--- src/rtl/pwm_capture.sv ---
// PWM receiver: synchronises pwm_in, measures period and high time between rising
// edges, and reports duty as an integer percent through a serial restoring divider.
module pwm_capture #(
    parameter int CNT_W       = 20,
    parameter int TIMEOUT     = 1000000,
    parameter int SYNC_STAGES = 2
) (
    input  logic             clk,
    input  logic             rst,
    input  logic             pwm_in,
    output logic [6:0]       duty_pct,
    output logic [CNT_W-1:0] period,
    output logic             duty_valid,
    output logic             signal_lost
);

    localparam int NW      = CNT_W + 7;
    localparam int DIV_CYC = NW;
    localparam int STEP_W  = $clog2(DIV_CYC);
    localparam logic [CNT_W-1:0] TIMEOUT_C = CNT_W'(TIMEOUT);
    localparam logic [CNT_W-1:0] CNT_MAX   = '1;

    typedef enum logic [1:0] {IDLE, MEASURE, DIVIDE} state_t;

    logic [SYNC_STAGES-1:0] r_sync;
    logic                   r_s_prev;
    logic [CNT_W-1:0]       r_cnt;
    logic [CNT_W-1:0]       r_hi;
    state_t                 r_state;
    state_t                 w_state_next;
    logic [CNT_W-1:0]       r_div;
    logic [NW-1:0]          r_quot;
    logic [CNT_W-1:0]       r_rem;
    logic [STEP_W-1:0]      r_step;
    logic [6:0]             r_duty;
    logic [CNT_W-1:0]       r_period;
    logic                   r_valid;
    logic                   r_lost;

    logic                   w_s;
    logic                   w_re;
    logic                   w_timeout;
    logic                   w_last;
    logic [NW-1:0]          w_dividend;
    logic [CNT_W:0]         w_rem_sh;
    logic                   w_ge;
    logic [NW-1:0]          w_quot_nx;
    logic [6:0]             w_duty_q;

    assign w_s        = r_sync[SYNC_STAGES-1];
    assign w_re       = w_s & ~r_s_prev;
    assign w_timeout  = (r_cnt == TIMEOUT_C);
    assign w_last     = (r_step == STEP_W'(DIV_CYC - 1));
    assign w_dividend = NW'(r_hi) * NW'(100);

    // One restoring step: shift the next dividend bit into the partial remainder.
    assign w_rem_sh  = {r_rem, r_quot[NW-1]};
    assign w_ge      = (w_rem_sh >= {1'b0, r_div});
    assign w_quot_nx = {r_quot[NW-2:0], w_ge};
    assign w_duty_q  = (w_quot_nx > NW'(100)) ? 7'd100 : w_quot_nx[6:0];

    always_comb begin
        w_state_next = r_state;
        case (r_state)
            IDLE: begin
                if (w_re) w_state_next = MEASURE;
            end
            MEASURE: begin
                if (w_re)           w_state_next = DIVIDE;
                else if (w_timeout) w_state_next = IDLE;
            end
            DIVIDE: begin
                if (w_last) w_state_next = MEASURE;
            end
            default: w_state_next = IDLE;
        endcase
    end

    always_ff @(posedge clk) begin
        if (!rst) begin
            r_state <= IDLE;
        end else begin
            r_state <= w_state_next;
        end
    end

    always_ff @(posedge clk) begin
        if (!rst) begin
            r_sync   <= '0;
            r_s_prev <= 1'b0;
            r_cnt    <= '0;
            r_hi     <= '0;
            r_div    <= '0;
            r_quot   <= '0;
            r_rem    <= '0;
            r_step   <= '0;
            r_duty   <= 7'd0;
            r_period <= '0;
            r_valid  <= 1'b0;
            r_lost   <= 1'b1;
        end else begin
            r_sync   <= {r_sync[SYNC_STAGES-2:0], pwm_in};
            r_s_prev <= w_s;
            r_valid  <= 1'b0;

            // Counters restart on every edge, even mid-division, so the next period is exact.
            if (w_re) begin
                r_cnt <= CNT_W'(1);
                r_hi  <= CNT_W'(1);
            end else begin
                if (r_cnt != TIMEOUT_C) r_cnt <= r_cnt + CNT_W'(1);
                if (w_s && r_hi != CNT_MAX) r_hi <= r_hi + CNT_W'(1);
            end

            case (r_state)
                MEASURE: begin
                    if (w_re) begin
                        r_div  <= r_cnt;
                        r_quot <= w_dividend;
                        r_rem  <= '0;
                        r_step <= '0;
                    end else if (w_timeout) begin
                        r_duty   <= w_s ? 7'd100 : 7'd0;
                        r_period <= '0;
                        r_lost   <= 1'b1;
                        r_valid  <= 1'b1;
                    end
                end
                DIVIDE: begin
                    r_quot <= w_quot_nx;
                    r_rem  <= w_ge ? CNT_W'(w_rem_sh - {1'b0, r_div}) : w_rem_sh[CNT_W-1:0];
                    r_step <= r_step + STEP_W'(1);
                    if (w_last) begin
                        r_duty   <= w_duty_q;
                        r_period <= r_div;
                        r_lost   <= 1'b0;
                        r_valid  <= 1'b1;
                    end
                end
                default: ;
            endcase
        end
    end

    assign duty_pct    = r_duty;
    assign period      = r_period;
    assign duty_valid  = r_valid;
    assign signal_lost = r_lost;

endmodule

--- config.mk ---
export PLATFORM = ihp-sg13g2
export DESIGN_NAME = pwm_capture
export DESIGN_NICKNAME = d
export VERILOG_FILES = /design/src/rtl/pwm_capture.sv
export SDC_FILE = /design/constraint.sdc
export NUM_CORES = 1
export LEC_CHECK = 0
export BUFFER_PORTS_ARGS = -buffer_cell sg13g2_buf_4
export CAP_MARGIN = 5
export CORE_MARGIN = 17
export CORE_UTILIZATION = 60
export DETAILED_ROUTE_END_ITERATION = 16
export PLACE_DENSITY_LB_ADDON = 0.25
export SYNTH_ARGS = -nofsm -noshare
export SYNTH_HDL_FRONTEND = slang
export SYNTH_SLANG_ARGS = --single-unit
--- constraint.sdc ---
create_clock -name clk -period 6.6 [get_ports clk]
set_input_delay 1.32 -clock clk [delete_from_list [all_inputs] [get_ports clk]]
set_output_delay 1.32 -clock clk [all_outputs]
set_load 0.05 [all_outputs]
==> out/qor.yml <==
outcome: "finished with violations"
violations: "fanout limit"
pwr-share-clk_pct: 45.6
relSlewSlack_pct: 78.0
drv_cap: 0
power_mw: 2.29
fin_skew_ns: 0.00855
dp_hpwl_mm: 23.1
holdCritStartpoint: "r_sync[0]"
grt_pass1_wl_mm: 49.9
nNetsFinal: 1419
synth_top_cell_area_share_pct: 41.4
portBuffers: 31
wire_per_inst_um: 21.4
min_path_type: "reg -> reg"
h-tree-depth: 5
peakVddDrop_v: 0.00238
drt_wl_total_mm: 30.6
ys_seq_area_share_pct: 41.4
rsz0062_at_grt: "false"
dp_cells: 1365
leakagePower_nw: 608
dr.pass1.iters: 5
muxShareOfSynthArea_pct: 0.745
drive_gt1_share_pct: 6.37
grt_pass1_vias: 8326
clockBufferDepth: 3
layout.cells.non_filler: 1428
insertion_delay_ns: 0.37
fmax_mhz: 359
syn_inst: 1191
taps: 0
ctsHoldBuffers: 0
drc_errors: 0
endpoint_kind: "flop"
synth_compound_area_share_pct: 17.6
cts_sinks: 146
required_ns: 6.84
synth_cell_type_count: 39
worstPathCellList: "nand2b_2, a221oi_1, nor3_2, o21ai_1, nor2_2, a221oi_1, nor4_2, o21ai_1, a21oi_2, a21o_1, buf_1, buf_1, buf_1, a221oi_1, xnor2_1, o21ai_1"
cp.arrival_ns: 3.02
pwr-share-seq_pct: 52.7
setup_violations: 0
crit_type: "reg -> reg"
diodes: 0
drt-vias-per-instance: 5.80
crit_path_start_kind: "flop"
p_sw_mw: 0.349
synth-xor-area-share_pct: 11.0
cpPeakStageDelay_ns: 0.24
die_area_um2: 41500
fp.dieW_um: 204
timing.final.ws_setup_ns: 3.82
powerDensity_nw_per_um2: 113
critPathTopFamily: "compound AO/OA/AOI/OAI gates"
synth_comb_area_leader: "simple AND/OR/NAND/NOR gates"
slew_violations: 0
place_ws_ns: 3.92
drt-initial-drc-count: 418
clockRootBuffer: "buf_8"
synth-main-ff-cell: "dfrbpq_1"
groute.usage.overall_pct: 9.92
yosysTopAreaCell: "dfrbpq_1"
cp-startpoint: "r_div[1]"
routabilityCongestion: 0.453
path_max_fanout: 7
cpMaxStageDelayCell: "a221oi_1"
layout_common_cells: "146 x dfrbpq_1, 146 x tiehi, 142 x nand2_1, 102 x o21ai_1"
drv_fanout: 1
area_growth_pct: 16.6
postCtsSetupBuffers: 0
num_rows: 44
rrSetupSlack_ns: 3.82
cts_made_buffers: 49
cts_tree: "built"
antenna_found_initial: 0
path_buf_inv: 3
grt-ovfl-total: 0
power_frac_comb_pct: 1.7
ant_nets: 0
synth_warnings: 1
yosys-top-cells-area: "dfrbpq_1 41%, xnor2_1 8.3%, nand2_1 6.0%"
hold_viol: 0
cts-resized-gates: 0
p_sw_share_pct: 15.3
period_minus_slack_ns: 2.78
r2r-start: "r_div[1]"
p_int_mw: 1.94
setup_tns_ns: 0
worst_slew_pin_slew_ns: 0.551
num_vias: 8287
yosys.area_share.simple_pct: 22.2
start_util_pct: 61.4
num_io_pins: 32
die_h_um: 204
fin_crit_sh_pct: 42.2
clk_pin_slew_ns: 0.03
ys_ff_latch: 146
grt_start_max_net_pins: 17
synth_area_um2: 17300
design.core.area_um2: 28200
syn_area_per_cell_um2: 14.5
==> per-stage QoR <==
stage | cell area, um^2 | utilization [%] | hold WS (ns)
after floorplan | 18300 | - | 0.249
after global placement | 18600 | 65.9 | 0.255
after detailed placement | 18600 | 65.9 | 0.256
after CTS | 20200 | 71.5 | 0.265
after global routing | 20200 | 71.5 | 0.277
final | 20200 | 71.5 | 0.262
==> worst paths after layout <==
path	endpoint	cells after the start
setup / recovery	r_rem[5]	16
hold / removal	r_sync[1]	1
setup reg to reg	r_rem[5]	16
hold reg to reg	r_sync[1]	1
==> cell type report <==
| type | instances | area (um^2) |
|---|---|---|
| Multi-Input combinational cell | 888 | 8910 |
| Fill cell | 1349 | 8030 |
| Sequential cell | 146 | 7150 |
| Clock buffer | 49 | 1500 |
| Timing Repair Buffer | 123 | 1120 |
| Tie cell | 146 | 1060 |
| Inverter | 62 | 337 |
| Clock inverter | 14 | 76.2 |
==> state kept, by name (all words and copies together), names as in the netlist <==
register	count
r_rem	20
duty_valid	1
r_state	2
r_s_prev	1
r_sync	2
period	20
r_hi	20
r_step	5
duty_pct	7
r_cnt	20
r_div	20
r_quot	27
signal_lost	1
==> Yosys cell counts, drive strengths merged, types with 3 or more instances <==
| master | n |
|---|---|
| a21o | 15 |
| a21oi | 89 |
| a221oi | 31 |
| a22oi | 60 |
| and2 | 28 |
| and3 | 6 |
| buf | 94 |
| dfrbpq | 146 |
| inv | 62 |
| mux2 | 7 |
| nand2 | 142 |
| nand2b | 50 |
| nand3 | 31 |
| nand3b | 8 |
| nand4 | 6 |
| nor2 | 101 |
| nor2b | 32 |
| nor3 | 16 |
| nor4 | 14 |
| o21ai | 102 |
| or2 | 11 |
| or3 | 3 |
| or4 | 4 |
| xnor2 | 99 |
| xor2 | 32 |
==> cells by family (layout without fill, tap and decap cells) <==
| group | Yosys count | count (layout) |
|---|---|---|
| other | 1 | 146 |
| AND/OR/NAND/NOR | 453 | 453 |
| buffers and inverters | 156 | 248 |
| AO/OA/AOI/OAI | 297 | 297 |
| flip-flops | 146 | 146 |
| multiplexers | 7 | 7 |
| XOR/XNOR | 131 | 131 |
==> metal layers <==
metal / track usage [%] / vias to the layer above / wire length (um)
Metal5: 0 / - / 0
Metal4: 0.192 / 0 / 677
Metal3: 16.6 / 125 / 14000
Metal2: 23.7 / 3697 / 15900
Metal1: - / 4465 / -
==> power by group through the flow <==
stage	logic (mW)	registers, mW	clock network [mW]
2_1_floorplan	0.0291	1.21	0
3_3_place_gp	0.0355	1.21	0
3_5_place_dp	0.0357	1.21	0
4_1_cts	0.0359	1.20	1.05
5_1_grt	0.0427	1.20	1.10
6_report	0.0379	1.20	1.04
Note: power is estimated with default switching activity, not from simulation.
